Note: the PDK is modified. The flow below ran on ASAP7 with modified .lib files, in which the cells' delays, pin capacitances and power were randomly rescaled. The results are therefore not those of the original ASAP7. The other PDK files (.lef, .gds, wire RC) are unchanged.

### src/rtl/rx_comp_bank_ctrl.sv
// Ping-pong coefficient bank sequencer: snoops the compensation stream, swaps banks only
// at frame boundaries and steers host writes into the shadow bank. Optional: RXC_LEN_CHECK_EN.
module rx_comp_bank_ctrl #(
  parameter int DW       = 16,
  parameter int DATA_CNT = 1024,
  parameter int AW       = 10
) (
  input  logic          clk,
  input  logic          reset,
  input  logic          tvalid_s,
  input  logic          tready_s,
  input  logic          tlast_s,
  input  logic          cfg_we,
  input  logic [AW-1:0] cfg_addr,
  input  logic [DW-1:0] cfg_wdata,
  input  logic          cfg_commit,
  output logic          cfg_busy,
  output logic          cfg_err,
  output logic [AW:0]   ram_raddr,
  output logic          ram_we,
  output logic [AW:0]   ram_waddr,
  output logic [DW-1:0] ram_wdata,
  output logic          bank_sel,
  output logic          swap_p,
`ifdef RXC_LEN_CHECK_EN
  output logic          len_err,
`endif
  output logic [15:0]   frame_cnt
);

  typedef enum logic [1:0] {IDLE, RUN, PEND} state_t;

  state_t        state;
  logic [AW-1:0] idx, idx_d;
  logic          hs, eof, swap, bank_d, last_idx;

  assign hs       = tvalid_s & tready_s;
  assign eof      = hs & tlast_s;
  assign last_idx = (idx == AW'(DATA_CNT - 1));

  // A commit in IDLE swaps immediately; otherwise the swap waits for the closing tlast.
  always_comb begin
    swap   = 1'b0;
    idx_d  = idx;
    case (state)
      IDLE:    swap = cfg_commit;
      RUN:     swap = cfg_commit & eof;
      PEND:    swap = eof;
      default: swap = 1'b0;
    endcase
    if (hs) idx_d = (tlast_s | last_idx) ? '0 : idx + AW'(1);
    bank_d = bank_sel ^ swap;
  end

  always_ff @(posedge clk) begin
    if (reset) begin
      state     <= IDLE;
      idx       <= '0;
      bank_sel  <= 1'b0;
      ram_raddr <= '0;
      swap_p    <= 1'b0;
      cfg_busy  <= 1'b0;
      cfg_err   <= 1'b0;
      ram_we    <= 1'b0;
      ram_waddr <= '0;
      ram_wdata <= '0;
      frame_cnt <= '0;
`ifdef RXC_LEN_CHECK_EN
      len_err   <= 1'b0;
`endif
    end else begin
      idx       <= idx_d;
      bank_sel  <= bank_d;
      ram_raddr <= {bank_d, idx_d};
      swap_p    <= swap;
      // Write bank is taken before this edge's swap, so it lands in the newly active bank.
      ram_we    <= cfg_we & (state != PEND);
      cfg_err   <= cfg_we & (state == PEND);
      if (cfg_we && state != PEND) begin
        ram_waddr <= {~bank_sel, cfg_addr};
        ram_wdata <= cfg_wdata;
      end
      if (eof) frame_cnt <= frame_cnt + 16'd1;
`ifdef RXC_LEN_CHECK_EN
      if ((eof && !last_idx) || (hs && !tlast_s && last_idx)) len_err <= 1'b1;
`endif
      case (state)
        IDLE: if (hs && !tlast_s) state <= RUN;
        RUN: begin
          if (eof) state <= IDLE;
          else if (cfg_commit) begin
            state    <= PEND;
            cfg_busy <= 1'b1;
          end
        end
        PEND: if (eof) begin
          state    <= IDLE;
          cfg_busy <= 1'b0;
        end
        default: begin
          state    <= IDLE;
          cfg_busy <= 1'b0;
        end
      endcase
    end
  end

endmodule

### config.mk
export PLATFORM = asap7
export DESIGN_NAME = rx_comp_bank_ctrl
export DESIGN_NICKNAME = d
export VERILOG_FILES = /design/src/rtl/rx_comp_bank_ctrl.sv
export SDC_FILE = /design/constraint.sdc
export NUM_CORES = 1
export LEC_CHECK = 0
export BUFFER_PORTS_ARGS = -buffer_cell BUFx2_ASAP7_75t_R
export CAP_MARGIN = 20
export CORE_MARGIN = 1.2
export CORE_UTILIZATION = 45
export CORNER = WC
export DETAILED_ROUTE_END_ITERATION = 8
export PLACE_DENSITY = 0.74
export SYNTH_ARGS = -nofsm -noshare
export SYNTH_HDL_FRONTEND = slang
export SYNTH_SLANG_ARGS = --single-unit
export WC_NLDM_LIB_FILES = /design/modified/asap7sc7p5t_AO_RVT_SS_nldm_211120.lib /design/modified/asap7sc7p5t_INVBUF_RVT_SS_nldm_220122.lib /design/modified/asap7sc7p5t_OA_RVT_SS_nldm_211120.lib /design/modified/asap7sc7p5t_SIMPLE_RVT_SS_nldm_211120.lib /design/modified/asap7sc7p5t_SEQ_RVT_SS_nldm_220123.lib
### constraint.sdc
# times in ps, capacitances in fF
create_clock -name clk -period 400 [get_ports clk]
set_input_delay 20 -clock clk [delete_from_list [all_inputs] [get_ports clk]]
set_output_delay 20 -clock clk [all_outputs]
set_load 1 [all_outputs]
### asap7_excerpts/config.mk
# From asap7/config.mk (excerpt)
# The design's config.mk overrides what is set with ?=.
export DONT_USE_CELLS          = *x1p*_ASAP7* *xp*_ASAP7*
export DONT_USE_CELLS          += SDF* ICG*
export IO_PLACER_H             ?= M4
export IO_PLACER_V             ?= M5
export PLACE_DENSITY ?= 0.60
export MIN_ROUTING_LAYER       ?= M2
export MIN_CLK_ROUTING_LAYER   ?= M4
export MAX_ROUTING_LAYER       ?= M7
### asap7_excerpts/tech.lef
# From asap7/lef/asap7_tech_1x_201209.lef (excerpt)
LAYER M2
  TYPE ROUTING ;
  DIRECTION HORIZONTAL ;
  WIDTH 0.018 ;
  PITCH 0.045 0.036 ;
END M2
LAYER M3
  TYPE ROUTING ;
  DIRECTION VERTICAL ;
  PITCH 0.036 ;
  WIDTH 0.018 ;
END M3
LAYER M4
  TYPE ROUTING ;
  DIRECTION HORIZONTAL ;
  PITCH 0.048 ;
  WIDTH 0.024 ;
END M4
LAYER M5
  TYPE ROUTING ;
  DIRECTION VERTICAL ;
  PITCH 0.048 ;
  WIDTH 0.024 ;
END M5
LAYER M6
  TYPE ROUTING ;
  DIRECTION HORIZONTAL ;
  PITCH 0.064 ;
  WIDTH 0.032 ;
END M6
LAYER M7
  TYPE ROUTING ;
  DIRECTION VERTICAL ;
  PITCH 0.064 ;
  WIDTH 0.032 ;
  TYPE ROUTING ;
  DIRECTION VERTICAL ;
END M7
# From asap7/lef/asap7sc7p5t_28_R_1x_220121a.lef (excerpt)
SITE asap7sc7p5t
  CLASS CORE ;
  SIZE 0.054 BY 0.270 ;
END asap7sc7p5t
### asap7_excerpts/setRC.tcl
# From asap7/setRC.tcl (excerpt)
# Resistance in kohm and capacitance in fF, per um of wire. Final timing uses extracted values instead.
set_layer_rc -layer M2 -resistance 4.62311E-02 -capacitance 1.84542E-01
set_layer_rc -layer M3 -resistance 3.63251E-02 -capacitance 1.53955E-01
set_layer_rc -layer M4 -resistance 2.03083E-02 -capacitance 1.89434E-01
set_layer_rc -layer M5 -resistance 1.93005E-02 -capacitance 1.71593E-01
set_layer_rc -layer M6 -resistance 1.18619E-02 -capacitance 1.76146E-01
set_layer_rc -layer M7 -resistance 1.25311E-02 -capacitance 1.47030E-01
set_wire_rc -signal -resistance 3.23151E-02 -capacitance 1.73323E-01
set_wire_rc -clock -resistance 5.13971E-02 -capacitance 1.44549E-01
### asap7_excerpts/modified/cells.lib
/* Modified .lib (not the original ASAP7 values) */
/* Excerpt of the modified library that the flow read. It holds, for a selection of cell families,
   the type with the most total area after synthesis of run 1. Some cells of the worst setup path
   after synthesis of run 1 are included. Delay tables are given for some arcs of that path, cut to
   the rows and columns near its slews and loads. The other tables are samples, cut to their first
   index points. Units and nominal conditions, the same in each file, are given once. Other cells,
   attributes and tables are omitted. */
/* /design/modified/asap7sc7p5t_AO_RVT_SS_nldm_211120.lib (modified) */
library (asap7sc7p5t_AO_RVT_SS_nldm_211120) {
  delay_model : table_lookup;
  capacitive_load_unit (1,ff);
  leakage_power_unit : "1pW";
  time_unit : "1ps";
  voltage_unit : "1V";
  input_threshold_pct_fall : 50;
  input_threshold_pct_rise : 50;
  nom_voltage : 0.63;
  output_threshold_pct_fall : 50;
  output_threshold_pct_rise : 50;
  slew_lower_threshold_pct_fall : 10;
  slew_lower_threshold_pct_rise : 10;
  slew_upper_threshold_pct_fall : 90;
  slew_upper_threshold_pct_rise : 90;
  lu_table_template (delay_template_7x7_x1) {
    variable_1 : input_net_transition;
    variable_2 : total_output_net_capacitance;
  }
  cell (AO21x1_ASAP7_75t_R) {
    area : 0.08748;
    leakage_power () {
      value : 2169.98;
    }
    pin (Y) {
      direction : output;
      function : "(A1 * A2) + (B)";
      max_capacitance : 46.08;
      timing () {
        related_pin : "A1";
        timing_sense : positive_unate;
        timing_type : combinational;
        cell_rise (delay_template_7x7_x1) {
          index_1 ("5, 10");
          index_2 ("0.72, 1.44, 2.88");
          values ( \
            "19.8696, 24.0977, 31.8876", \
            "20.8864, 25.117, 32.9058" \
          );
        }
      }
    }
    pin (A1) {
      direction : input;
      capacitance : 0.452765;
    }
    pin (A2) {
      direction : input;
      capacitance : 0.464862;
    }
    pin (B) {
      direction : input;
      capacitance : 0.465644;
    }
  }
}
/* /design/modified/asap7sc7p5t_INVBUF_RVT_SS_nldm_220122.lib (modified) */
library (asap7sc7p5t_INVBUF_RVT_SS_nldm_211120) {
  lu_table_template (delay_template_7x7_x1) {
    variable_1 : input_net_transition;
    variable_2 : total_output_net_capacitance;
  }
  power_lut_template (power_template_7x7_x1) {
    variable_1 : input_transition_time;
    variable_2 : total_output_net_capacitance;
  }
  cell (BUFx2_ASAP7_75t_R) {
    area : 0.0729;
    leakage_power () {
      value : 2036.77;
    }
    pin (Y) {
      direction : output;
      function : "A";
      max_capacitance : 92.16;
      internal_power () {
        related_pin : "A";
        rise_power (power_template_7x7_x1) {
          index_1 ("5, 10");
          index_2 ("1.44, 2.88");
          values ( \
            "0.169798, 0.177532", \
            "0.167451, 0.174926" \
          );
        }
      }
    }
    pin (A) {
      direction : input;
      capacitance : 0.592605;
    }
  }
  cell (BUFx3_ASAP7_75t_R) {
    area : 0.08748;
    pin (Y) {
      direction : output;
      function : "A";
      max_capacitance : 92.16;
      timing () {
        related_pin : "A";
        timing_sense : positive_unate;
        timing_type : combinational;
        cell_fall (delay_template_7x7_x1) {
          index_1 ("20, 40");
          index_2 ("2.88, 5.76, 11.52");
          values ( \
            "24.4377, 28.5652, 35.8657", \
            "29.4944, 33.6375, 40.935" \
          );
        }
      }
    }
    pin (A) {
      direction : input;
      capacitance : 0.687617;
    }
  }
  cell (INVx1_ASAP7_75t_R) {
    area : 0.04374;
    leakage_power () {
      value : 1230.45;
    }
    pin (Y) {
      direction : output;
      function : "!A";
      max_capacitance : 46.08;
      timing () {
        related_pin : "A";
        timing_sense : negative_unate;
        timing_type : combinational;
        cell_rise (delay_template_7x7_x1) {
          index_1 ("5, 10");
          index_2 ("0.72, 1.44, 2.88");
          values ( \
            "7.45202, 10.9675, 17.909", \
            "8.77913, 12.3188, 19.2683" \
          );
        }
      }
    }
    pin (A) {
      direction : input;
      capacitance : 0.682944;
    }
  }
}
/* /design/modified/asap7sc7p5t_OA_RVT_SS_nldm_211120.lib (modified) */
library (asap7sc7p5t_OA_RVT_SS_nldm_211120) {
  lu_table_template (delay_template_7x7_x1) {
    variable_1 : input_net_transition;
    variable_2 : total_output_net_capacitance;
  }
  power_lut_template (power_template_7x7_x1) {
    variable_1 : input_transition_time;
    variable_2 : total_output_net_capacitance;
  }
  cell (OA211x2_ASAP7_75t_R) {
    area : 0.11664;
    leakage_power () {
      value : 2918.14;
    }
    pin (Y) {
      direction : output;
      function : "(A1 * B * C) + (A2 * B * C)";
      max_capacitance : 92.16;
      internal_power () {
        related_pin : "C";
        when : "(!A1 * A2 * B)";
        rise_power (power_template_7x7_x1) {
          index_1 ("5, 10");
          index_2 ("1.44, 2.88");
          values ( \
            "0.210538, 0.216055", \
            "0.209548, 0.215081" \
          );
        }
      }
    }
    pin (A1) {
      direction : input;
      capacitance : 0.371065;
    }
    pin (A2) {
      direction : input;
      capacitance : 0.39475;
    }
    pin (B) {
      direction : input;
      capacitance : 0.299252;
    }
    pin (C) {
      direction : input;
      capacitance : 0.307628;
    }
  }
  cell (OAI21x1_ASAP7_75t_R) {
    area : 0.11664;
    pin (Y) {
      direction : output;
      function : "(!A1 * !A2) + (!B)";
      max_capacitance : 46.08;
      timing () {
        related_pin : "A2";
        timing_sense : negative_unate;
        timing_type : combinational;
        cell_rise (delay_template_7x7_x1) {
          index_1 ("5, 10, 20");
          index_2 ("0.72, 1.44, 2.88");
          values ( \
            "12.765, 16.6918, 24.482", \
            "13.9173, 17.8463, 25.6674", \
            "16.076, 20.0244, 27.8114" \
          );
        }
      }
    }
    pin (A1) {
      direction : input;
      capacitance : 0.843157;
    }
    pin (A2) {
      direction : input;
      capacitance : 0.716981;
    }
    pin (B) {
      direction : input;
      capacitance : 0.957399;
    }
  }
}
/* /design/modified/asap7sc7p5t_SIMPLE_RVT_SS_nldm_211120.lib (modified) */
library (asap7sc7p5t_SIMPLE_RVT_SS_nldm_211120) {
  lu_table_template (delay_template_7x7_x1) {
    variable_1 : input_net_transition;
    variable_2 : total_output_net_capacitance;
  }
  cell (AND3x1_ASAP7_75t_R) {
    area : 0.08748;
    leakage_power () {
      value : 1583.19;
    }
    pin (Y) {
      direction : output;
      function : "(A * B * C)";
      max_capacitance : 46.08;
    }
    pin (A) {
      direction : input;
      capacitance : 0.614508;
    }
    pin (B) {
      direction : input;
      capacitance : 0.572469;
    }
    pin (C) {
      direction : input;
      capacitance : 0.571584;
    }
  }
  cell (AND3x2_ASAP7_75t_R) {
    area : 0.10206;
    pin (Y) {
      direction : output;
      function : "(A * B * C)";
      max_capacitance : 92.16;
      timing () {
        related_pin : "C";
        timing_sense : positive_unate;
        timing_type : combinational;
        cell_rise (delay_template_7x7_x1) {
          index_1 ("10, 20, 40, 80");
          index_2 ("1.44, 2.88, 5.76");
          values ( \
            "58.0675, 67.0786, 82.1416", \
            "60.885, 69.9232, 84.9671", \
            "66.166, 75.0009, 90.032", \
            "75.4504, 84.5972, 99.8036" \
          );
        }
      }
    }
    pin (A) {
      direction : input;
      capacitance : 0.613836;
    }
    pin (B) {
      direction : input;
      capacitance : 0.57062;
    }
    pin (C) {
      direction : input;
      capacitance : 0.607289;
    }
  }
  cell (NAND2x1_ASAP7_75t_R) {
    area : 0.08748;
    leakage_power () {
      value : 1091.29;
    }
    pin (Y) {
      direction : output;
      function : "(!A) + (!B)";
      max_capacitance : 46.08;
      timing () {
        related_pin : "A";
        timing_sense : negative_unate;
        timing_type : combinational;
        cell_rise (delay_template_7x7_x1) {
          index_1 ("5, 10");
          index_2 ("0.72, 1.44, 2.88");
          values ( \
            "14.0395, 18.4912, 27.2071", \
            "15.5816, 20.0715, 28.8236" \
          );
        }
      }
    }
    pin (A) {
      direction : input;
      capacitance : 1.05438;
    }
    pin (B) {
      direction : input;
      capacitance : 1.05387;
    }
  }
  cell (NOR2x1_ASAP7_75t_R) {
    area : 0.08748;
    leakage_power () {
      value : 2393.98;
    }
    pin (Y) {
      direction : output;
      function : "(!A * !B)";
      max_capacitance : 46.08;
      timing () {
        related_pin : "A";
        timing_sense : negative_unate;
        timing_type : combinational;
        cell_rise (delay_template_7x7_x1) {
          index_1 ("5, 10");
          index_2 ("0.72, 1.44, 2.88");
          values ( \
            "10.598, 14.132, 21.1231", \
            "11.8384, 15.3987, 22.4184" \
          );
        }
      }
    }
    pin (A) {
      direction : input;
      capacitance : 1.10004;
    }
    pin (B) {
      direction : input;
      capacitance : 1.11812;
    }
  }
  cell (OR3x1_ASAP7_75t_R) {
    area : 0.08748;
    leakage_power () {
      value : 2054.98;
    }
    pin (Y) {
      direction : output;
      function : "(A) + (B) + (C)";
      max_capacitance : 46.08;
    }
    pin (A) {
      direction : input;
      capacitance : 0.527212;
    }
    pin (B) {
      direction : input;
      capacitance : 0.490467;
    }
    pin (C) {
      direction : input;
      capacitance : 0.490967;
    }
  }
  cell (OR5x1_ASAP7_75t_R) {
    area : 0.11664;
    pin (Y) {
      direction : output;
      function : "(A) + (B) + (C) + (D) + (E)";
      max_capacitance : 46.08;
      timing () {
        related_pin : "C";
        timing_sense : positive_unate;
        timing_type : combinational;
        cell_fall (delay_template_7x7_x1) {
          index_1 ("80, 160");
          index_2 ("0.72, 1.44");
          values ( \
            "86.4145, 94.1205", \
            "96.3489, 104.399" \
          );
        }
      }
    }
    pin (A) {
      direction : input;
      capacitance : 0.463736;
    }
    pin (B) {
      direction : input;
      capacitance : 0.417349;
    }
    pin (C) {
      direction : input;
      capacitance : 0.415866;
    }
    pin (D) {
      direction : input;
      capacitance : 0.417095;
    }
    pin (E) {
      direction : input;
      capacitance : 0.452803;
    }
  }
  cell (XNOR2x2_ASAP7_75t_R) {
    area : 0.16038;
    leakage_power () {
      value : 4034.35;
    }
    pin (Y) {
      direction : output;
      function : "(A * B) + (!A * !B)";
      max_capacitance : 92.16;
      timing () {
        related_pin : "A";
        timing_sense : positive_unate;
        timing_type : combinational;
        when : "B";
        cell_rise (delay_template_7x7_x1) {
          index_1 ("5, 10, 20");
          index_2 ("1.44, 2.88");
          values ( \
            "32.8704, 38.9367", \
            "34.2346, 40.303", \
            "36.9232, 42.9805" \
          );
        }
      }
    }
    pin (A) {
      direction : input;
      capacitance : 0.920235;
    }
    pin (B) {
      direction : input;
      capacitance : 0.875967;
    }
  }
}
/* /design/modified/asap7sc7p5t_SEQ_RVT_SS_nldm_220123.lib (modified) */
library (asap7sc7p5t_SEQ_RVT_SS_nldm_220123) {
  lu_table_template (delay_template_7x7) {
    variable_1 : input_net_transition;
    variable_2 : total_output_net_capacitance;
  }
  power_lut_template (passive_power_template_7x1) {
    variable_1 : input_transition_time;
  }
  cell (DFFHQNx1_ASAP7_75t_R) {
    area : 0.2916;
    leakage_power () {
      value : 5005.7;
    }
    pin (QN) {
      direction : output;
      function : "IQN";
      max_capacitance : 46.08;
      timing () {
        related_pin : "CLK";
        timing_sense : non_unate;
        timing_type : rising_edge;
        cell_fall (delay_template_7x7) {
          index_1 ("5, 10");
          index_2 ("2.88, 5.76, 11.52");
          values ( \
            "125.558, 152.023, 195.39", \
            "128.09, 154.562, 197.922" \
          );
        }
      }
    }
    pin (CLK) {
      direction : input;
      capacitance : 0.428772;
      internal_power () {
        when : "(!D * !QN)";
        fall_power (passive_power_template_7x1) {
          index_1 ("5, 10");
          values ( \
            "0.722083, 0.718718" \
          );
        }
      }
    }
    pin (D) {
      direction : input;
      capacitance : 0.503737;
    }
    ff (IQN,IQNN) {
      clocked_on : "CLK";
      next_state : "!D";
    }
  }
}
(results with the modified .lib)
Cells and area after synthesis of run 1, for the excerpt's cell types
instances and area
  library cell      count  area (µm²)
  DFFHQNx1          60     17.496
  OA211x2           33     3.849
  BUFx2             51     3.718
  NAND2x1           34     2.974
  INVx1             64     2.799
  OAI21x1           10     1.166
  AND3x1            13     1.137
  OR3x1             13     1.137
  AO21x1            12     1.050
  XNOR2x2           5      0.802
  OR5x1             6      0.700
  NOR2x1            6      0.525
  AND3x2            3      0.306
  BUFx3             1      0.087
  other types (11)  48     5.016
  all cells         359    42.763

Worst setup path after synthesis of run 1, arc by arc
OpenSTA, ideal clock, no wires.

start of the path
  path kind = register -> register
  clock arrival at the launching flip-flop = 0.0 ps

arcs
  library cell  timing arc  edge in and out  input slew (ps)  fanout  output load (fF)  arc delay (ps)  arrival at the output (ps)
  DFFHQNx1      CLK->QN     rise->fall       0.0              6       3.70              130.5           130.5
  OR5x1         C->Y        fall->fall       86.9             1       0.42              84.0            214.6
  OR5x1         D->Y        fall->fall       25.5             1       0.69              79.1            293.6
  BUFx3         A->Y        fall->fall       28.3             8       5.34              30.1            323.7
  OAI21x1       A2->Y       fall->rise       18.4             1       0.61              15.1            338.8
  AND3x2        C->Y        rise->rise       31.4             1       0.50              58.1            396.9

end of the path
  arrival = 396.9 ps
  data required time = 358.3 ps
  path slack = -38.6 ps

(results with the modified .lib)
==> summary.txt, run 1 <==
Power and ir drop
  • Sw Ratio: 19.42%
  • Final Power: 0.0003831 W
  • Lkg Pwr: 967.3 nW
  • Comb pwr share: 15.6%
  • Register share of total power: 63.3%
  • Int Pwr: 0.0003077 W
  • Clock power frac: 21.2%
  • Peak VDD IR: 2611 uV
  • P per Cell Area: 6785 mW/mm^2
  • P_sw: 0.00007437 W

Detailed routing
  • Final ANT Viol Nets: 0
  • Via-to-Cell Ratio: 6.048
  • Via count: 3526
  • Routed WL per cell: 1.609 microns
  • Initial DRC count: 60
  • Residual DRC: 0
  • TritonRoute pass-1 iters: 2
  • Drt total wl: 938 microns

Synth
  • Synth cell count leaders: INVx1, DFFHQNx1, BUFx2, NAND2x1, OA211x2
  • Synthesized netlist cell count: 359
  • Area leader, netlist: DFFHQNx1
  • Top cell type's share of synthesized area: 40.91%
  • Syn Area/Cell: 0.1191 sq um
  • Sequential area share after synthesis: 40.91%
  • Mapped cell area: 42.76 sq um
  • Synth top area cells: DFFHQNx1, OA211x2, BUFx2
  • Ys async rst share: 0%
  • YS warnings: 1
  • Number of synthesized register bits: 60
  • Unique masters post-synth: 25
  • Syn_nets: 392
  • Top-count cell post-synth: INVx1
  • Main synth FF type: DFFHQNx1

Critical path
  • R2R Setup Slk: -11 ps
  • Critical Path RT: 437 ps
  • Crit Path Class: flip-flop to flip-flop
  • Max FO, Critical Path: 8
  • R2R Path End: frame_cnt[12]
  • Crit path launch type: flip-flop
  • CP endpoint kind: flip-flop
  • Crit path DAT: 447 ps
  • Reg-to-Reg Start: frame_cnt[4]
  • FF-to-FF path depth: 5

Cells and area
  • # nets final: 543
  • Antenna fix cells: 0
  • Fill count: 489
  • Final Cell Area: 56.45 sq um
  • Sequential Area: 17.50 sq um
  • Layout cell share with drive strength beyond 1: 53.61%
  • Multi-input combinational cell area: 18.81 sq um
  • Layout Area Growth over Synthesis: 32.02%

Timing
  • Max Clock Freq: 2435 MHz
  • Fin. Hold Viols: 0
  • RSZ-0062 raised after global routing: yes
  • Max Slew Vio Count: 0
  • Final setup vio count: 7
  • Fin crit share: 102.7%
  • Max-slew headroom: 62.45%
  • Final WS setup: -10.76 ps
  • Clock skew: 6.900 ps
  • Tmin final: 410.8 ps
  • Final TNS setup: -40.12 ps
  • Tightest Pin Transition: 120.2 ps

Floorplan
  • Die Y-Extent: 12.15 microns
  • Core Area: 91.34 sq um
  • Row cnt: 35
  • Die width: 12.15 microns
  • IO Pins: 92
  • Starting Density: 46.82%
  • Die area: 147.6 sq um

Min path
  • Worst hold path type: input port to flip-flop
  • WHS Endpoint: ram_raddr[1]
  • Hold depth: 4
  • Min-Delay Startpoint: tvalid_s

Clock network
  • H-Tree Depth: 3
  • CTS sink cnt: 60
  • Skew-Pair Late Insertion Delay: 67 ps
  • Clock tree buffer depth: 2
  • Clock slew at reported path FFs: 35 ps
  • Root buffer cell: BUFx2
  • CTS tree: built
  • Total CTS buffers: 9

Place
  • Placer Congestion: 0.5296
  • Port bufs: 91
  • Placed wire-length estimate: 630.2 microns
  • Post-DP Area: 50.11 sq um

GRT
  • Vias in the first global route: 3494
  • Largest net degree at the start of global routing: 55
  • Total global routing track utilization: 7.797%
  • First-pass GRT wire length: 1.534 mm
  • Grt ovf: 0

Status
  • Status: finished with violations
  • Failing checks: negative setup slack

Job
  • Number of max-cap violations: 0
==> metal layers <==
metal / vias up / wire length [microns] / global-route usage (%)
M1: 1445 / - / -
M2: 1830 / 358 / 17.23
M3: 204 / 432 / 15.24
M4: 47 / 107 / 2.729
M5: 0 / 39 / 2.923
M6: 0 / 0 / 0
M7: - / 0 / 0
==> sequential cells by signal, indices dropped and copies added (netlist names) <==
name and count:
cfg_busy 1, cfg_err 1, frame_cnt 16, ram_raddr 11
ram_waddr 11, ram_wdata 16, ram_we 1, state 2
swap_p 1
==> power by group through the flow <==
stage	Sequential (W)	Clock (W)	Combinational [W]
after global placement	0.000250	0	0.0000500
after global routing	0.000242	0.0000872	0.0000629
after floorplan	0.000251	0	0.0000396
final	0.000242	0.0000811	0.0000597
after detailed placement	0.000250	0	0.0000503
after CTS	0.000242	0.0000825	0.0000596
==> final cells by class <==
class,count,share of cell area [%]
Clock buffer,11,1.601
Clock inverter,3,0.3099
Inverter,64,4.985
Multi-Input combinational cell,183,33.32
Sequential cell,60,30.99
Tap cell,70,3.616
Timing Repair Buffer,192,25.18
==> cells by family after synthesis <==
group | Yosys count | share of synthesized area, %
AO/OA/AOI/OAI | 64 | 16.43
XOR/XNOR | 6 | 2.284
flip-flops | 60 | 40.91
buffers and inverters | 116 | 15.44
AND/OR/NAND/NOR | 113 | 24.92
==> per-stage QoR <==
stage | std cells | utilization, % | hold slack (ps) | setup slack (ps)
final | 583 | 61.80 | 5.271 | -10.76
after global routing | 583 | 61.80 | 2.788 | -20.11
after CTS | 580 | 61.40 | 4.945 | -11.14
after detailed placement | 501 | 54.86 | 49.24 | -13.37
after global placement | 501 | 54.86 | 49.33 | -6.965
after floorplan | 359 | - | 24.19 | -30.70
==> worst max-delay path by stage <==
stage                    endpoint  slack, ps          from
floorplan           frame_cnt[11]        -31  frame_cnt[4]
global placement    frame_cnt[14]         -7  frame_cnt[5]
detailed placement  frame_cnt[12]        -13  frame_cnt[6]
CTS                 frame_cnt[12]        -11  frame_cnt[4]
global route        frame_cnt[12]        -20  frame_cnt[5]
finish              frame_cnt[12]        -11  frame_cnt[4]
==> placed cells by master (no fill, tap or decap) <==
cell	instances
BUFx2	193
INVx1	63
DFFHQNx1	60
NAND2x1	33
OA211x2	33
OR3x1	13
AND3x1	13
AO21x1	12
AND2x2	12
OR4x1	11
OAI21x1	10
BUFx3	7
OR5x1	6
NOR2x1	6
OA21x2	6
OR2x2	5
XNOR2x2	5
INVx2	4
AND5x1	4
AND3x2	3
AOI21x1	3
NAND3x1	2
OR2x4	1
OR2x6	1
OR4x2	1
XNOR2x1	1
NOR3x1	1
NAND2x2	1
BUFx8	1
BUFx5	1
BUFx6f	1
==> repair_timing <==
item                                   in CTS  in global routing
setup buffers                               6                  3
gates resized for setup                     5                  4
pin swaps                                   9                  9
hold buffers                               59                  0
setup endpoints to repair                   9                 12
endpoints found under the hold margin      34                  0
==> critical path: stages, from the launching register on <==
cell	delay, ps
DFFHQNx1	118
OR5x1	85
OR5x1	72
BUFx3	32
OAI21x1	17
AND3x2	56
No activity file was read; power rests on OpenSTA's default activity.
==> run 2, diff against run 1 <==
--- a/config.mk
+++ b/config.mk
@@ -8,10 +8,10 @@
 export BUFFER_PORTS_ARGS = -buffer_cell BUFx2_ASAP7_75t_R
 export CAP_MARGIN = 20
 export CORE_MARGIN = 1.2
-export CORE_UTILIZATION = 45
+export CORE_UTILIZATION = 40
 export CORNER = WC
 export DETAILED_ROUTE_END_ITERATION = 8
-export PLACE_DENSITY = 0.74
+export PLACE_DENSITY = 0.67
 export SYNTH_ARGS = -nofsm -noshare
 export SYNTH_HDL_FRONTEND = slang
 export SYNTH_SLANG_ARGS = --single-unit
(results with the modified .lib)
==> run 2 against run 1 <==
  * Total power up 3.6%
  * Count of clock-buffer cells in the layout up 1
  * Wire length decreased by 3.1%
  * Non-clock buffer count is 11 lower
  * Die area is 10% higher
  * Clock power grew 17%
  * Critical path type unchanged
  * Cell count is 1.2% lower
  * Design area is 0.88% lower
  * Via count shrank 3.1%
  * Register-to-register slack worse by 3 ps
  * The flow still finishes with violations (negative setup slack)
  * Setup slack worse by 2.7 ps
  * Combinational power about the same
  * Largest power group unchanged
==> summary.txt, run 2 (synthesis results as in run 1) <==
Place
  • Placer Congestion: 0.5233 (was 0.5296)
  • Placed wire-length estimate: 634.1 microns (was 630.2 microns)
  • Port bufs: 91 (unchanged)
  • Dpl ws: -15.63 ps (was -13.37 ps)

Critical path
  • WP buf/inv: 1 (unchanged)
  • Worst setup path startpoint: frame_cnt[2] (was frame_cnt[4])
  • Critical Path Max Stage Delay: 122 ps (was 118 ps)
  • Reg-to-Reg Start: frame_cnt[2] (was frame_cnt[4])
  • Worst-path cell chain: BUFx3 -> OR4x1 -> OR4x1 -> XNOR2x2 -> AND2x2 (was OR5x1 -> OR5x1 -> BUFx3 -> OAI21x1 -> AND3x2)
  • Critical Path RT: 438 ps (was 437 ps)
  • Most frequent CP cell: OR4x1 (was OR5x1)
  • Critical Path Slowest Stage Cell: DFFHQNx1 (unchanged)
  • Max FO, Critical Path: 3 (was 8)
  • Crit Path Class: flip-flop to flip-flop (unchanged)
  • Crit path DAT: 451 ps (was 447 ps)
  • CP endpoint kind: flip-flop (unchanged)
  • Crit path max-delay family: simple AND/OR/NAND/NOR gates (unchanged)
  • Crit path launch type: flip-flop (unchanged)

Detailed routing
  • Via-to-Cell Ratio: 5.932 (was 6.048)
  • Residual DRC: 0 (unchanged)
  • Routed WL per cell: 1.578 microns (was 1.609 microns)
  • TritonRoute pass-1 iters: 3 (was 2)
  • Initial DRC count: 72 (was 60)
  • M4 Wirelength: 82 microns (was 107 microns)
  • Via count: 3417 (was 3526)
  • Wl on M2: 383 microns (was 358 microns)
  • Drt total wl: 909 microns (was 938 microns)
  • Final ANT Viol Nets: 0 (unchanged)
  • M3 wire len: 406 microns (was 432 microns)

Timing
  • Final WS setup: -13.42 ps (was -10.76 ps)
  • Final TNS setup: -50.89 ps (was -40.12 ps)
  • Clock skew: 6.996 ps (was 6.900 ps)
  • RSZ-0062 raised after global routing: yes (unchanged)
  • Max Slew Vio Count: 0 (unchanged)
  • Max Clock Freq: 2419 MHz (was 2435 MHz)
  • Fin crit share: 103.4% (was 102.7%)
  • Fin. Hold Viols: 0 (unchanged)
  • Tightest Pin Transition: 116.0 ps (was 120.2 ps)
  • Max-slew headroom: 63.74% (was 62.45%)
  • Final setup vio count: 6 (was 7)
  • Tmin final: 413.4 ps (was 410.8 ps)

Clock network
  • Total CTS buffers: 9 (unchanged)
  • H-Tree Depth: 3 (unchanged)
  • Root buffer cell: BUFx2 (unchanged)
  • CTS tree: built (unchanged)
  • Skew-Pair Late Insertion Delay: 67 ps (about the same)
  • CTS sink cnt: 60 (unchanged)
  • Clock slew at reported path FFs: 36 ps (was 35 ps)
  • Clock tree buffer depth: 2 (unchanged)

Power and ir drop
  • P per Cell Area: 7090 mW/mm^2 (was 6785 mW/mm^2)
  • Peak VDD IR: 2453 uV (was 2611 uV)
  • Lkg Pwr: 948.8 nW (was 967.3 nW)
  • Final Power: 0.0003968 W (was 0.0003831 W)

GRT
  • Total global routing track utilization: 6.921% (was 7.797%)
  • Vias in the first global route: 3356 (was 3494)
  • First-pass GRT wire length: 1.492 mm (was 1.534 mm)
  • Largest net degree at the start of global routing: 55 (unchanged)
  • Grt ovf: 0 (unchanged)

Cells and area
  • Layout cell share with drive strength beyond 1: 52.79% (was 53.61%)
  • Fin util: 54.59% (was 61.80%)
  • Commonest non-fill, non-tap cell in the layout: BUFx2 (unchanged)
  • Layout Area Growth over Synthesis: 30.86% (was 32.02%)
  • Top flop regs: frame_cnt: 16 flops, ram_wdata: 16 flops (unchanged)
  • Commonest cells after routing, fill and taps aside: BUFx2, INVx1, DFFHQNx1 (unchanged)
  • Fill count: 566 (was 489)
  • # nets final: 532 (was 543)
  • Antenna fix cells: 0 (unchanged)

Floorplan
  • Core Area: 102.5 sq um (was 91.34 sq um)
  • Die Y-Extent: 12.74 microns (was 12.15 microns)
  • Die area: 162.3 sq um (was 147.6 sq um)
  • Row cnt: 37 (was 35)
  • IO Pins: 92 (unchanged)
  • Die width: 12.74 microns (was 12.15 microns)
  • Starting Density: 41.72% (was 46.82%)

Min path
  • Worst hold path type: input port to flip-flop (unchanged)
  • Min-Delay Startpoint: reset (was tvalid_s)

Status
  • Status: finished with violations (unchanged)
  • Failing checks: negative setup slack (unchanged)

Job
  • Number of max-cap violations: 0 (unchanged)
==> run 2: cell types whose count changed in the layout (fill, tap and decap cells not counted), sizes merged <==
cell and delta:
BUF -10, INV -1
==> run 2: stage by stage <==
| step | cell area, sq um | cells | hold WS, ps |
|---|---|---|---|
| 2_1_floorplan | 42.78 | 359 | 24.19 |
| 3_3_place_gp | 49.97 | 501 | 49.15 |
| 3_5_place_dp | 49.97 | 501 | 49.99 |
| 4_1_cts | 55.83 | 575 | 3.489 |
| 5_1_grt | 55.96 | 576 | 0.4393 |
| 6_report | 55.96 | 576 | 3.710 |
==> run 2: worst paths after layout <==
path | end | slack [ps] | depth (start not counted)
setup / recovery | frame_cnt[6] | -13 | 5
hold / removal | frame_cnt[13] | 4 | 4
setup reg to reg | frame_cnt[6] | -13 | 5
hold reg to reg | ram_raddr[9] | 99 | 1
==> run 2: worst reg2reg max path: stages, from the launching register on <==
cell and delay [ps]:
DFFHQNx1 122, BUFx3 31, OR4x1 72, OR4x1 74, XNOR2x2 49, AND2x2 38
==> run 2: power breakdown <==
| part | switching [W] | leakage (nW) | total (W) | internal, W |
|---|---|---|---|---|
| Combinational | 0.0000224 | 669 | 0.0000596 | 0.0000366 |
| Clock | 0.0000474 | 22.3 | 0.0000949 | 0.0000475 |
| Sequential | 0.00000503 | 257 | 0.000242 | 0.000237 |
| Total | 0.0000748 | 949 | 0.000397 | 0.000321 |
==> run 2: final cells by class <==
class / instances / area [sq um] / share of cell area (%)
repair buffers: 181 / 13.33 / 23.81
clock inverters: 2 / 0.1166 / 0.2084
inverters: 64 / 2.814 / 5.029
flip-flops and latches: 60 / 17.50 / 31.27
well taps: 74 / 2.158 / 3.856
multi-input cells: 183 / 18.87 / 33.72
clock buffers: 12 / 1.181 / 2.110
==> run 2: metal layers <==
layer	vias to the layer above	share of wire, %	GRT usage [%]
M6	0	0	0
M5	0	4.1	2.853
M1	1423	-	-
M7	-	0	0
M3	195	45	12.84
M4	41	9.0	2.625
M2	1758	42	15.70
==> run 2: what timing repair did <==
| item | in CTS | in global routing |
|---|---|---|
| resized for setup | 5 | 1 |
| hold endpoints to repair | 34 | 0 |
| setup buffers | 1 | 1 |
| endpoints found under the setup margin | 11 | 11 |
| hold buffers | 59 | 0 |
| pin swaps | 8 | 1 |
| cloned | 0 | 0 |
==> run 3, diff against run 2 <==
--- a/config.mk
+++ b/config.mk
@@ -11,7 +11,7 @@
 export CORE_UTILIZATION = 40
 export CORNER = WC
 export DETAILED_ROUTE_END_ITERATION = 8
-export PLACE_DENSITY = 0.67
+export PLACE_DENSITY = 0.66
 export SYNTH_ARGS = -nofsm -noshare
 export SYNTH_HDL_FRONTEND = slang
 export SYNTH_SLANG_ARGS = --single-unit
(results with the modified .lib)
==> run 3 against run 2 <==
  * Register-to-register slack better by 2 ps
  * The flow still finishes with violations (negative setup slack)
  * Global-route usage about the same
  * Setup slack improved by 1.9 ps
  * Sequential power about the same
  * Combinational power grew 2%
  * Count of clock-buffer cells in the layout shrank 1
  * Cell count rose by 1.9%
  * Total power increased by 0.31%
  * Largest cell class unchanged
  * Clock power grew 0.6%
  * Via count grew 1.0%
==> summary.txt, run 3 (synthesis results as in run 1) <==
Detailed routing
  • Final ANT Viol Nets: 0 (unchanged)
  • Via-to-Cell Ratio: 5.879 (was 5.932)
  • Via count: 3451 (was 3417)
  • TritonRoute pass-1 iters: 4 (was 3)
  • Residual DRC: 0 (unchanged)
  • Initial DRC count: 73 (was 72)
  • Routed WL per cell: 1.543 microns (was 1.578 microns)
  • Drt total wl: 906 microns (was 909 microns)

GRT
  • Largest net degree at the start of global routing: 55 (unchanged)
  • First-pass GRT wire length: 1.491 mm (was 1.492 mm)
  • Vias in the first global route: 3419 (was 3356)
  • Total global routing track utilization: 6.914% (was 6.921%)
  • Grt ovf: 0 (unchanged)

Timing
  • Final setup vio count: 5 (was 6)
  • Final WS setup: -11.56 ps (was -13.42 ps)
  • Fin crit share: 102.9% (was 103.4%)
  • Max Clock Freq: 2430 MHz (was 2419 MHz)
  • Max Slew Vio Count: 0 (unchanged)
  • Tightest Pin Transition: 115.7 ps (was 116.0 ps)
  • Max-slew headroom: 63.83% (was 63.74%)
  • Clock skew: 7.548 ps (was 6.996 ps)
  • Tmin final: 411.6 ps (was 413.4 ps)
  • Hold_ws: 10.12 ps (was 3.710 ps)
  • RSZ-0062 raised after global routing: yes (unchanged)
  • Fin. Hold Viols: 0 (unchanged)

Clock network
  • Skew-Pair Late Insertion Delay: 68 ps (was 67 ps)
  • H-Tree Depth: 3 (unchanged)
  • Root buffer cell: BUFx2 (unchanged)
  • Clock slew at reported path FFs: 38 ps (was 36 ps)
  • Total CTS buffers: 9 (unchanged)
  • CTS sink cnt: 60 (unchanged)
  • Clock tree buffer depth: 2 (unchanged)
  • CTS tree: built (unchanged)

Cells and area
  • Fill count: 555 (was 566)
  • Post-Layout Cell Count: 587 (was 576)
  • # nets final: 541 (was 532)
  • Layout Area Growth over Synthesis: 32.60% (was 30.86%)
  • Antenna fix cells: 0 (unchanged)
  • Commonest cells after routing, fill and taps aside: BUFx2, INVx1, DFFHQNx1 (unchanged)
  • Commonest non-fill, non-tap cell in the layout: BUFx2 (unchanged)
  • Top flop regs: frame_cnt: 16 flops, ram_wdata: 16 flops (unchanged)
  • Multi-input combinational cell area: 18.81 sq um (was 18.87 sq um)
  • Sequential Area: 17.50 sq um (unchanged)
  • Layout cell share with drive strength beyond 1: 53.41% (was 52.79%)

Critical path
  • Critical Path RT: 439 ps (was 438 ps)
  • Crit Path Class: flip-flop to flip-flop (unchanged)
  • R2R Setup Slk: -12 ps (was -13 ps)
  • Crit path DAT: 450 ps (was 451 ps)
  • FF-to-FF path depth: 5 (unchanged)
  • R2R Path End: frame_cnt[12] (was frame_cnt[6])
  • Reg-to-Reg Start: frame_cnt[4] (was frame_cnt[2])
  • Crit path launch type: flip-flop (unchanged)
  • CP endpoint kind: flip-flop (unchanged)
  • Max FO, Critical Path: 8 (was 3)

Floorplan
  • Die Y-Extent: 12.74 microns (unchanged)
  • Starting Density: 41.72% (unchanged)
  • Row cnt: 37 (unchanged)
  • IO Pins: 92 (unchanged)
  • Die width: 12.74 microns (unchanged)
  • Die area: 162.3 sq um (unchanged)
  • Core Area: 102.5 sq um (unchanged)

Power and ir drop
  • Peak VDD IR: 2692 uV (was 2453 uV)
  • Final Power: 0.0003980 W (was 0.0003968 W)
  • P per Cell Area: 7019 mW/mm^2 (was 7090 mW/mm^2)
  • Lkg Pwr: 962.9 nW (was 948.8 nW)

Min path
  • Hold depth: 4 (unchanged)
  • Min-Delay Startpoint: cfg_addr[4] (was reset)
  • WHS Endpoint: ram_waddr[4] (was frame_cnt[13])
  • Worst hold path type: input port to flip-flop (unchanged)

Job
  • Number of max-cap violations: 0 (unchanged)

Place
  • Placed wire-length estimate: 623.2 microns (was 634.1 microns)
  • Placer Congestion: 0.5215 (was 0.5233)
  • Port bufs: 91 (unchanged)
  • Placed insts: 503 (was 501)

Status
  • Status: finished with violations (unchanged)
  • Failing checks: negative setup slack (unchanged)
==> run 3: cell types whose count changed in the layout (fill, tap and decap cells not counted) <==
cell,delta
BUFx2,+7
BUFx3,+1
BUFx6f,+1
BUFx8,-1
INVx1,+1
INVx2,-2
INVx3,+3
INVx4,+1
NAND2x1,+1
NAND2x2,-1
==> run 3: repair_timing <==
| action | CTS | global route |
|---|---|---|
| hold buffers | 61 | 5 |
| pin swaps | 5 | 4 |
| setup buffers | 1 | 1 |
| endpoints found under the hold margin | 37 | 5 |
| endpoints found under the setup margin | 6 | 11 |
| resized for setup | 3 | 2 |
==> run 3: final cells by class <==
cell class / instances / share of cell area [%]
tap: 74 / 3.806
inverter: 64 / 4.937
sequential: 60 / 30.86
timing repair buffer: 190 / 24.81
clock buffer: 11 / 1.774
clock inverter: 5 / 0.6428
multi-input combinational: 183 / 33.17
==> run 3: routing by layer <==
layer,vias up,wire (microns),global-route usage [%]
M7,-,0,0
M6,0,0,0
M5,0,37,2.778
M4,43,88,2.820
M3,209,398,12.73
M2,1756,381,15.67
M1,1443,-,-
==> run 3: worst max-delay path by stage <==
stage | end | slack, ps | depth (start not counted) | startpoint
2_1_floorplan | frame_cnt[11] | -31 | 5 | frame_cnt[4]
3_3_place_gp | frame_cnt[12] | -9 | 5 | frame_cnt[6]
3_5_place_dp | frame_cnt[12] | -12 | 5 | frame_cnt[6]
4_1_cts | frame_cnt[14] | -11 | 5 | frame_cnt[4]
5_1_grt | frame_cnt[12] | -24 | 5 | frame_cnt[4]
6_report | frame_cnt[12] | -12 | 5 | frame_cnt[4]
==> run 3: through the flow <==
step / area [sq um] / setup slack (ps) / util, % / setup TNS, ps
floorplan: 42.78 / -30.70 / - / -112.2
global placement: 50.11 / -8.754 / 48.89 / -27.47
detailed placement: 50.11 / -12.30 / 48.89 / -45.04
CTS: 56.12 / -11.37 / 54.75 / -31.34
global route: 56.70 / -23.59 / 55.32 / -128.8
finish: 56.70 / -11.56 / 55.32 / -40.52
==> run 3: worst max-delay path: stages, from the launching register on <==
cell and delay [ps]:
DFFHQNx1 120, OR5x1 86, OR5x1 71, BUFx3 32, OAI21x1 16, AND3x2 56
==> run 3: power breakdown <==
part	total, W	switching [W]	internal [W]
sequential	0.000242	0.00000497	0.000237
clock	0.0000955	0.0000526	0.0000428
combinational	0.0000607	0.0000226	0.0000374
